==> src/rtl/pc_redirect_ctrl.sv <==
// Redirect sequencer between EXE branch logic and fetch: valid/ready redirect, EXE stall,
// wrong-path squash window and an EPC/cause CSR handshake ahead of exception vectoring.
module pc_redirect_ctrl #(
   parameter int unsigned XLEN        = 32,
   parameter int unsigned KILL_CYCLES = 2
) (
   input  logic            clk,
   input  logic            reset,
   input  logic            io_exe_valid,
   input  logic [2:0]      io_pc_sel,
   input  logic [XLEN-1:0] io_exe_pc,
   input  logic [XLEN-1:0] io_br_target,
   input  logic [XLEN-1:0] io_jmp_target,
   input  logic [XLEN-1:0] io_jalr_target,
   input  logic [XLEN-1:0] io_evec,
   input  logic [3:0]      io_excp_cause,
   input  logic            io_fetch_ready,
   input  logic            io_csr_ack,
   output logic            io_redirect_valid,
   output logic [XLEN-1:0] io_redirect_pc,
   output logic            io_kill,
   output logic            io_stall_exe,
   output logic            io_csr_req,
   output logic [XLEN-1:0] io_csr_epc,
   output logic [3:0]      io_csr_cause,
   output logic [15:0]     io_redirect_count
);

   localparam logic [2:0] KillLoad = 3'(KILL_CYCLES - 1);

   typedef enum logic [1:0] {StIdle, StRedir, StTrapCsr, StTrapRedir} state_e;

   state_e          state_q, state_d;
   logic [2:0]      kill_cnt_q, kill_cnt_d;
   logic [XLEN-1:0] redir_pc_q, redir_pc_d;
   logic [XLEN-1:0] epc_q, epc_d;
   logic [XLEN-1:0] evec_q, evec_d;
   logic [3:0]      cause_q, cause_d;
   logic [15:0]     count_q, count_d;

   logic            ev, sel_redir, sel_excp, accept;
   logic [XLEN-1:0] sel_target;

   // Reset also gates ev so the combinational IDLE outputs stay quiet while reset is held.
   assign ev = io_exe_valid && reset && (state_q == StIdle) && (kill_cnt_q == 3'd0);

   always_comb begin
      sel_redir  = 1'b0;
      sel_excp   = 1'b0;
      sel_target = '0;
      unique case (io_pc_sel)
         3'd1: begin
            sel_redir  = 1'b1;
            sel_target = {io_jalr_target[XLEN-1:1], 1'b0};
         end
         3'd2: begin
            sel_redir  = 1'b1;
            sel_target = io_br_target;
         end
         3'd3: begin
            sel_redir  = 1'b1;
            sel_target = io_jmp_target;
         end
         3'd4:    sel_excp = 1'b1;
         default: ;
      endcase
   end

   always_ff @(posedge clk or negedge reset) begin
      if (!reset) begin
         state_q    <= StIdle;
         kill_cnt_q <= 3'd0;
         redir_pc_q <= '0;
         epc_q      <= '0;
         evec_q     <= '0;
         cause_q    <= 4'd0;
         count_q    <= 16'd0;
      end else begin
         state_q    <= state_d;
         kill_cnt_q <= kill_cnt_d;
         redir_pc_q <= redir_pc_d;
         epc_q      <= epc_d;
         evec_q     <= evec_d;
         cause_q    <= cause_d;
         count_q    <= count_d;
      end
   end

   always_comb begin
      state_d    = state_q;
      redir_pc_d = redir_pc_q;
      epc_d      = epc_q;
      evec_d     = evec_q;
      cause_d    = cause_q;
      unique case (state_q)
         StIdle: begin
            if (ev && sel_redir && !io_fetch_ready) begin
               state_d    = StRedir;
               redir_pc_d = sel_target;
            end else if (ev && sel_excp) begin
               state_d = StTrapCsr;
               epc_d   = io_exe_pc;
               cause_d = io_excp_cause;
               evec_d  = io_evec;
            end
         end
         StRedir:     if (io_fetch_ready) state_d = StIdle;
         StTrapCsr:   if (io_csr_ack) state_d = StTrapRedir;
         StTrapRedir: if (io_fetch_ready) state_d = StIdle;
         default:     state_d = StIdle;
      endcase
      // An accept as the counter expires reloads it, so io_kill never drops between windows.
      if (accept) begin
         kill_cnt_d = KillLoad;
      end else if (kill_cnt_q != 3'd0) begin
         kill_cnt_d = kill_cnt_q - 3'd1;
      end else begin
         kill_cnt_d = 3'd0;
      end
      count_d = accept ? count_q + 16'd1 : count_q;
   end

   always_comb begin
      io_redirect_valid = 1'b0;
      io_redirect_pc    = '0;
      io_stall_exe      = 1'b0;
      io_csr_req        = 1'b0;
      unique case (state_q)
         StIdle: begin
            if (ev && sel_redir) begin
               io_redirect_valid = 1'b1;
               io_redirect_pc    = sel_target;
            end
            io_stall_exe = ev && ((sel_redir && !io_fetch_ready) || sel_excp);
         end
         StRedir: begin
            io_redirect_valid = 1'b1;
            io_redirect_pc    = redir_pc_q;
            io_stall_exe      = 1'b1;
         end
         StTrapCsr: begin
            io_csr_req   = 1'b1;
            io_stall_exe = 1'b1;
         end
         StTrapRedir: begin
            io_redirect_valid = 1'b1;
            io_redirect_pc    = evec_q;
            io_stall_exe      = 1'b1;
         end
         default: ;
      endcase
      accept  = io_redirect_valid && io_fetch_ready;
      io_kill = accept || (kill_cnt_q != 3'd0);
   end

   assign io_csr_epc        = epc_q;
   assign io_csr_cause      = cause_q;
   assign io_redirect_count = count_q;

endmodule

==> config.mk <==
export PLATFORM = ihp-sg13g2
export DESIGN_NAME = pc_redirect_ctrl
export DESIGN_NICKNAME = d
export VERILOG_FILES = /design/src/rtl/pc_redirect_ctrl.sv
export SDC_FILE = /design/constraint.sdc
export NUM_CORES = 1
export LEC_CHECK = 0
export BUFFER_PORTS_ARGS = -buffer_cell sg13g2_buf_4
export CAP_MARGIN = 5
export CORE_MARGIN = 20
export CORE_UTILIZATION = 55
export DETAILED_ROUTE_END_ITERATION = 6
export PLACE_DENSITY = 0.95
export REMOVE_ABC_BUFFERS = 1
export SLEW_MARGIN = 20
export SYNTH_ARGS = -nofsm -noshare
export SYNTH_HDL_FRONTEND = slang
export SYNTH_SLANG_ARGS = --single-unit
export TNS_END_PERCENT = 100
==> constraint.sdc <==
create_clock -name clk -period 2.32 [get_ports clk]
set_input_delay 0.116 -clock clk [delete_from_list [all_inputs] [get_ports clk]]
set_output_delay 0.116 -clock clk [all_outputs]
set_load 0.01 [all_outputs]
==> results.ini, run 1 <==
[place]
dpl_cell_area_um2=15100
place_ws_ns=0.597
dp_hpwl_mm=24.4
gp_congestion=0.628
port-buffer-count=258

[die]
dieArea_um2=33700
die_w_um=184
core_area_um2=20100
initial_core_util_pct=56.6
tapCellCount=0
dieHeight_um=184
ios=260
rows=37

[yosys]
synth_flop_cell=dfrbpq_1
seq_area_frac_synth_pct=52.2
ys_types=29
ys_ff_latch=121
netlist_area_um2=11400
ys.warnings.count=1
avgSynthCellArea_um2=21.3
syn_inst=534

[flow_run]
cap_violations=0

[drt]
drc=0
vias_per_cell=6.89
dr_total_vias=6522
ant_nets=0
wirelength_mm=40.2
wl_per_cell_um=42.5
drtIter0Drc=551
first_pass_iters=4

[clock_network]
clock_latency_ns=0.36
cts-root-buf=buf_8
cts_tree=built
path_clk_slew_ns=0.03
h-tree-depth=5
clock_sinks=121
numCtsBuffers=49
cts_setup_buffers=0
clockBufferDepth=3

[cells_and_area]
final_area_um2=17800
regArea_um2=5930
fin_nets=1114
antenna_cells=0
area_growth_pct=56.7
final_common_cell=buf_4
final_cell_mix=259 x buf_4, 163 x mux2_1, 121 x dfrbpq_1, 71 x dlygate4sd3_1, 69 x buf_1
drive_above_1_share_pct=33.5
multi_input_area_um2=4660
fill_cells=430
final_util_pct=88.7

[setup_path]
end_kind=output port
critPathLaunchType=register
cp.buffers_inverters=4
cp_cell_sequence=nor3_2, and4_1, and2_1, buf_1, buf_1, a22oi_1, inv_1, buf_4
crit_required_ns=2.20
path_common_cell=buf_1
cp_top_family=simple AND/OR/NAND/NOR gates
cp_max_fo=8
cpMaxStageDelayCell=and4_1
crit_path_max_incr_delay_ns=0.26
worstPathArrival_ns=2.02
crit_type=register to output port

[power]
seqPwrFrac_pct=44.5
p_leak_nw=383
p_int_mw=6.98
clkPwrFrac_pct=32.4
powerDensity_nw_per_um2=512
irDropWorstVdd_uv=6000
combPwrFrac_pct=23.1
p_sw_mw=2.13
p_sw_share_pct=23.4

[timing]
fmax_ghz=0.469
relSlewSlack_pct=84.8
fin_skew_ns=0.00800
finalCriticalPeriod_ns=2.13
setup_ws_ns=0.186
rsz0062_at_grt=false
holdWs_ns=0.0778
setup_viol=0
slew_violations=0
drv_fanout=1
tightest_slew_ns=0.380
min_period_over_period_pct=92.0
hold_viol_final=0

[global_routing]
grt_pass1_wl_mm=58.3
grt_use_total_pct=16.0
antenna_found_initial=0
grt_max_degree=17
overflow=0
grt_pass1_vias=6734

[outcome]
status=finished with violations
violations=fanout limit

[min_path]
hold_class=input port to register

==> layer usage <==
metal,global-route usage [%],wire length [um],vias up
Metal5,0,4,-
Metal4,2.85,4110,2
Metal3,21.8,16000,466
Metal2,42.2,20100,3238
Metal1,-,-,2816
==> power groups by stage <==
stage	registers (mW)	logic, mW	clock network (mW)
2_1_floorplan	4.05	0.821	0
3_3_place_gp	3.97	1.82	0
3_5_place_dp	4.01	1.88	0
4_1_cts	4.02	2.03	2.89
5_1_grt	4.09	2.22	3.04
6_report	4.05	2.10	2.95
==> synthesized netlist by cell type, types with 3 or more instances <==
master      n  share of area, %
nand3_1     4              0.32
mux2_1    163                26
nor4_1      4              0.38
nor2_1     39               2.5
nand2_1    11              0.70
a22oi_1    64               6.1
xor2_1      9               1.2
buf_2       8              0.64
buf_1      22               1.4
nor4_2      4              0.77
buf_8       8               1.7
buf_4       5              0.64
nor3_1      5              0.40
dfrbpq_1  121                52
o21ai_1     3              0.24
xnor2_1     7              0.89
inv_1      40               1.9
==> worst reg2reg max path: cells and delay by family (launching register included) <==
family,cells,stage delay [ns]
AND/OR/NAND/NOR,3,0.71
buffers and inverters,2,0.56
multiplexers,1,0.23
flip-flops,1,0.22
==> repair_timing <==
| item | CTS | global route |
|---|---|---|
| hold endpoints to repair | 76 | 0 |
| hold buffers | 71 | 0 |
| resized for setup | 0 | 0 |
==> area by class of cell <==
class                           instances  share of cell area, %
Clock buffer                           49                   8.45
Clock inverter                          7                  0.214
Timing Repair Buffer                  401                   30.6
Multi-Input combinational cell        328                   26.2
Inverter                               41                   1.26
Sequential cell                       121                   33.3
==> per-stage QoR <==
stage                     TNS [ns]  cells  power, mW
after CTS                        0    947       8.93
after global routing             0    947       9.35
after floorplan              -9.99    490       4.87
after global placement           0    820       5.79
final                            0    947       9.11
after detailed placement         0    820       5.90
==> final timing paths <==
kind                                       from              endpoint  slack [ns]  cells past startpoint
setup / recovery                  kill_cnt_q[0]     io_redirect_pc[0]        0.19                      8
hold / removal                     io_pc_sel[2]        redir_pc_q[25]        0.08                      3
setup reg to reg                  kill_cnt_q[0]         io_csr_epc[8]        0.48                      6
hold reg to reg            io_redirect_count[1]  io_redirect_count[1]        0.30                      1
max in group asynchronous                 reset            evec_q[18]        0.75                      7
min in group asynchronous                 reset        io_csr_epc[12]        0.35                      2
==> state kept, by name, summed over array words and instances, names as in the netlist <==
| register | flops |
|---|---|
| io_csr_epc | 32 |
| io_csr_cause | 4 |
| io_redirect_count | 16 |
| state_q | 2 |
| evec_q | 32 |
| redir_pc_q | 32 |
| kill_cnt_q | 3 |
==> logic make-up after synthesis <==
family	share of synthesized area, %
compound gates	6.56
xor+xnor	2.05
buf+inv	6.73
flops	52.2
mux	26.0
simple gates	6.41
Note: power is estimated with default switching activity, not from simulation.
==> run 2: changes to the inputs <==
--- a/config.mk
+++ b/config.mk
@@ -7,6 +7,7 @@
 export LEC_CHECK = 0
 export BUFFER_PORTS_ARGS = -buffer_cell sg13g2_buf_4
 export CAP_MARGIN = 5
+export CORE_ASPECT_RATIO = 1.75
 export CORE_MARGIN = 20
 export CORE_UTILIZATION = 55
 export DETAILED_ROUTE_END_ITERATION = 6
==> run 2 against run 1 <==
  * The flow still finishes with violations (fanout limit)
  * Critical path type unchanged
  * Combinational power about the same
  * Die area increased by 1.3%
  * Cell count increased by 0.32%
  * Power decreased by 0.69%
  * Clock-buffer cell count unchanged
  * Setup slack improved by 0.086 ns
  * Routed wire length decreased by 5.8%
  * First-iteration DRC count increased by 6.4%
  * Clock power about the same
  * Sequential share of layout area about the same
==> results.ini, run 2 (same netlist as run 1, synthesis figures left out) <==
[outcome]
status=finished with violations
violations=fanout limit

[setup_path]
critPathLaunchType=register
crit_start=kill_cnt_q[0]
crit_type=register to output port
crit_path_max_incr_delay_ns=0.24  ; -0.02 ns
cpMaxStageDelayCell=and4_1
worstPathArrival_ns=1.93  ; -0.09 ns
end_kind=output port
cp_max_fo=8  ; unchanged
cp.buffers_inverters=4  ; unchanged
cp_cell_sequence=nor3_2, and4_1, and2_1, buf_1, buf_1, a22oi_1, inv_1, buf_4
r2r_start=kill_cnt_q[0]
path_common_cell=buf_1
cp_top_family=buffers and inverters
rrSetupSlack_ns=0.62  ; +0.14 ns
crit_required_ns=2.20  ; about the same

[cells_and_area]
final_common_cell=buf_4
area_growth_pct=56.9
final_cell_mix=259 x buf_4, 163 x mux2_1, 121 x dfrbpq_1, 71 x dlygate4sd3_1, 70 x buf_1
antenna_cells=0  ; unchanged
fill_cells=449  ; +4.4%
drive_above_1_share_pct=33.6  ; +0.10 points
regArea_um2=5930  ; unchanged
multi_input_area_um2=4660  ; unchanged
fin_nets=1117  ; +0.27%
final_area_um2=17800  ; +0.14%

[power]
irDropWorstVdd_uv=6210  ; +3.4%
p_int_mw=6.98  ; about the same
combPwrFrac_pct=22.9  ; -0.2 points
p_sw_share_pct=22.8  ; -0.56 points
p_leak_nw=373  ; -2.6%
seqPwrFrac_pct=44.7  ; +0.2 points
power_mw=9.04  ; -0.69%
clkPwrFrac_pct=32.4  ; about the same
p_sw_mw=2.06  ; -3.1%
powerDensity_nw_per_um2=507  ; -0.83%

[place]
port-buffer-count=258  ; unchanged
place_ws_ns=0.697  ; +0.0998 ns
dp_hpwl_mm=24.8  ; +1.4%
dpl_cell_area_um2=15100  ; +0.17%
gp_congestion=0.620  ; -1.4%

[clock_network]
cts_resized=0  ; unchanged
cts_tree=built
clock_sinks=121  ; unchanged
path_clk_slew_ns=0.03  ; about the same
cts_hold_buf=71  ; unchanged
clock_latency_ns=0.37  ; about the same
cts-root-buf=buf_8
h-tree-depth=5  ; unchanged
cts_setup_buffers=0  ; unchanged
numCtsBuffers=49  ; unchanged
clockBufferDepth=3  ; unchanged

[timing]
finalCriticalPeriod_ns=2.05  ; -0.0860 ns
tightest_slew_ns=0.440  ; +0.0606 ns
fmax_ghz=0.488  ; +4.2%
slew_violations=0  ; unchanged
drv_fanout=1  ; unchanged
hold_viol_final=0  ; unchanged
rsz0062_at_grt=false
min_period_over_period_pct=88.3  ; -3.7 points
setup_ws_ns=0.272  ; +0.0860 ns
setup_viol=0  ; unchanged
fin_skew_ns=0.0105  ; +0.00252 ns
relSlewSlack_pct=82.4  ; -2.4 points

[die]
tapCellCount=0  ; unchanged
dieArea_um2=34200  ; +1.3%
rows=49  ; +32%
initial_core_util_pct=56.8  ; +0.20 points
ios=260  ; unchanged
die_w_um=149  ; -19%
dieHeight_um=230  ; +25%
core_area_um2=20000  ; -0.34%

[global_routing]
antenna_found_initial=0  ; unchanged
overflow=0  ; unchanged
grt_max_degree=17  ; unchanged
grt_pass1_wl_mm=54.9  ; -5.9%
grt_use_total_pct=15.1  ; -0.87 points
grt_pass1_vias=6458  ; -4.1%

[min_path]
hold_class=input port to register
hold_start=io_pc_sel[2]

[drt]
first_pass_iters=5  ; +1
wl_per_cell_um=39.9  ; -6.1%
drc=0  ; unchanged
ant_nets=0  ; unchanged
dr_total_vias=6355  ; -2.6%
wirelength_mm=37.9  ; -5.8%
vias_per_cell=6.69  ; -2.9%
drtIter0Drc=586  ; +6.4%

[flow_run]
cap_violations=0  ; unchanged

run 2: area by class of cell:
cell class	count	share of cell area [%]
Inverter	41	1.26
Sequential cell	121	33.3
Clock buffer	49	8.44
Clock inverter	7	0.214
Multi-Input combinational cell	328	26.2
Timing Repair Buffer	404	30.7
run 2: power groups by stage:
stage	registers, mW	clock network (mW)	logic, mW
after CTS	4.00	2.88	2.03
after floorplan	4.05	0	0.821
after detailed placement	4.00	0	1.91
after global routing	4.08	3.04	2.20
final	4.04	2.93	2.07
after global placement	3.97	0	1.84
run 2: metrics by stage:
step	setup TNS (ns)	hold WS, ns	cells	utilization, %
global route	0	0.0514	950	89.1
finish	0	0.0530	950	89.1
floorplan	-9.99	0.213	490	-
CTS	0	0.0492	950	89.1
detailed placement	0	0.274	823	75.6
global placement	0	0.269	823	75.6
run 2: per-layer routing:
metal / track usage, % / routed length, um
Metal2: 41.5 / 19900
Metal3: 19.1 / 14100
Metal4: 3.14 / 3820
Metal5: 0 / 49
run 2: tightest hold or removal path: cells and delay by family:
family	cells	cell delay, ns
muxes	1	0.11
buffers and inverters	1	0.09
and+or+nand+nor	1	0.06
run 2: path summary, 6_finish.rpt:
kind                                         end  cells past startpoint
max                           io_redirect_pc[24]                      8
min                               redir_pc_q[22]                      3
max reg2reg                           evec_q[30]                      6
min reg2reg                io_redirect_count[15]                      1
max in group asynchronous         io_csr_epc[18]                      6
min in group asynchronous             state_q[0]                      2
==> run 3: changes to the inputs <==
--- a/config.mk
+++ b/config.mk
@@ -9,10 +9,9 @@
 export CAP_MARGIN = 5
 export CORE_ASPECT_RATIO = 1.75
 export CORE_MARGIN = 20
-export CORE_UTILIZATION = 55
+export CORE_UTILIZATION = 50
 export DETAILED_ROUTE_END_ITERATION = 6
-export PLACE_DENSITY = 0.95
-export REMOVE_ABC_BUFFERS = 1
+export PLACE_DENSITY = 0.91
 export SLEW_MARGIN = 20
 export SYNTH_ARGS = -nofsm -noshare
 export SYNTH_HDL_FRONTEND = slang
==> run 3 against run 2 <==
  * The flow still finishes with violations (fanout limit)
  * Utilization is 9.6 points lower
  * Largest cell class unchanged
  * Critical path type unchanged
  * Flip-flop and latch count stayed put
  * Critical endpoint is now io_redirect_pc[9]
  * Global-route usage is 3.3 points lower
  * Highest routed layer unchanged
==> results.ini, run 3 (same netlist as run 1, synthesis figures left out) <==
[drt]
drtIter0Drc=388  ; -34%
first_pass_iters=5  ; unchanged
vias_per_cell=6.21  ; -7.2%
wirelength_mm=32.3  ; -15%
drc=0  ; unchanged
dr_total_vias=5868  ; -7.7%
ant_nets=0  ; unchanged
wl_per_cell_um=34.2  ; -14%

[cells_and_area]
final_cell_mix=258 x buf_4, 163 x mux2_1, 121 x dfrbpq_1, 71 x dlygate4sd3_1, 70 x buf_1
final_util_pct=79.5  ; -9.6 points
final_common_cell=buf_4
drive_above_1_share_pct=33.2  ; -0.35 points
fin_nets=1112  ; -0.45%
area_growth_pct=56.5
antenna_cells=0  ; unchanged

[min_path]
hold_class=input port to register
holdPathStages=3  ; unchanged

[die]
core_area_um2=22400  ; +12%
tapCellCount=0  ; unchanged
die_w_um=154  ; +3.6%
rows=52  ; +6.1%
initial_core_util_pct=50.8  ; -6.0 points
ios=260  ; unchanged
dieArea_um2=36800  ; +7.7%
dieHeight_um=239  ; +4.0%

[timing]
rsz0062_at_grt=false
finalCriticalPeriod_ns=2.03  ; -0.0187 ns
fin_skew_ns=0.00899  ; -0.00154 ns
fmax_ghz=0.493  ; +0.92%
tightest_slew_ns=0.410  ; -0.0306 ns
hold_viol_final=0  ; unchanged
slew_violations=0  ; unchanged
min_period_over_period_pct=87.5  ; -0.81 points
relSlewSlack_pct=83.7  ; +1.2 points
drv_fanout=1  ; unchanged
setup_tns_ns=0  ; unchanged
setup_viol=0  ; unchanged

[global_routing]
grt_max_degree=17  ; unchanged
grt_busiest_layer=Metal2
grt_use_total_pct=11.8  ; -3.3 points
antenna_found_initial=0  ; unchanged
overflow=0  ; unchanged
metal2_usage_pct=34.3  ; -7.3 points
grt_use_metal4_pct=0.246  ; -2.9 points
grt_pass1_vias=5995  ; -7.2%
grt_pass1_wl_mm=47.7  ; -13%
gr-usage-metal3_pct=15.1  ; -4.0 points

[flow_run]
cap_violations=0  ; unchanged

[power]
irDropWorstVdd_uv=7580  ; +22%
p_sw_mw=1.93  ; -6.4%
p_sw_share_pct=21.7  ; -1.1 points
powerDensity_nw_per_um2=501  ; -1.2%
combPwrFrac_pct=22.8  ; about the same
p_int_mw=6.97  ; about the same
clkPwrFrac_pct=32.3  ; about the same
p_leak_nw=500  ; +34%
seqPwrFrac_pct=44.9  ; +0.2 points

[setup_path]
cp.buffers_inverters=4  ; unchanged
end_kind=output port
cp.depth=8  ; unchanged
crit_required_ns=2.20  ; about the same
cpMaxStageDelayCell=and4_1
cp_max_fo=8  ; unchanged
cp_top_family=simple AND/OR/NAND/NOR gates
worstPathArrival_ns=1.91  ; -0.02 ns
ff2ff_path_depth=6  ; unchanged
critPathLaunchType=register
path_common_cell=buf_1
crit_type=register to output port
cp_cell_sequence=nor3_2, and4_1, and2_1, buf_1, buf_1, a22oi_1, inv_1, buf_4
crit_path_max_incr_delay_ns=0.24  ; about the same

[clock_network]
numCtsBuffers=49  ; unchanged
cts-root-buf=buf_8
cts_tree=built
clockBufferDepth=3  ; unchanged
clock_latency_ns=0.36  ; about the same
clock_sinks=121  ; unchanged
h-tree-depth=5  ; unchanged
path_clk_slew_ns=0.02  ; about the same
cts_resized=0  ; unchanged

[outcome]
violations=fanout limit
status=finished with violations

[place]
port-buffer-count=258  ; unchanged
dp_hpwl_mm=24.2  ; -2.3%
gp_congestion=0.617  ; -0.34%

[yosys]
synth_nets=706

run 3: per-stage QoR:
stage | power (mW) | hold slack (ns) | std cells | setup slack, ns | area, um2
after global routing | 9.21 | 0.0588 | 945 | 0.144 | 17800
after CTS | 8.86 | 0.0485 | 945 | 0.276 | 17800
after detailed placement | 5.91 | 0.282 | 818 | 0.592 | 15100
after floorplan | 4.92 | 0.213 | 534 | 1.11 | 11400
final | 8.91 | 0.0597 | 945 | 0.291 | 17800
after global placement | 5.81 | 0.272 | 818 | 0.699 | 15100
run 3: worst min-delay path, cell delays in order:
cell    delay (ns)
buf_4         0.10
nor2_1        0.06
mux2_1        0.11
run 3: power groups by stage:
stage / Sequential (mW) / Combinational (mW) / Clock, mW
2_1_floorplan: 3.96 / 0.956 / 0
3_3_place_gp: 3.96 / 1.85 / 0
3_5_place_dp: 4.00 / 1.90 / 0
4_1_cts: 3.99 / 2.01 / 2.86
5_1_grt: 4.05 / 2.15 / 3.01
6_report: 4.00 / 2.03 / 2.88
run 3: area by class of cell:
class	count	area, um2
multi-input cells	328	4660
fillers	743	4590
clock buffers	49	1500
inverters	41	225
flip-flops and latches	121	5930
repair buffers	399	5410
clock inverters	7	38.1
run 3: per-layer routing:
| metal | routed length [um] | vias up |
|---|---|---|
| Metal1 | - | 2819 |
| Metal5 | 15 | - |
| Metal4 | 1620 | 2 |
| Metal2 | 18500 | 2796 |
| Metal3 | 12200 | 251 |
run 3: what timing repair did:
item / CTS / global route
setup buffers: 0 / 0
hold endpoints to repair: 77 / 0
hold buffers: 71 / 0
run 3: worst paths after layout:
check                                      start                     to  slack [ns]
max in group asynchronous                  reset             evec_q[17]        1.01
min in group asynchronous                  reset          io_csr_epc[5]        0.35
max reg2reg                        kill_cnt_q[0]         io_csr_epc[25]        0.60
min reg2reg                io_redirect_count[14]  io_redirect_count[14]        0.29
max                                kill_cnt_q[0]      io_redirect_pc[9]        0.29
min                                 io_pc_sel[2]         redir_pc_q[21]        0.06
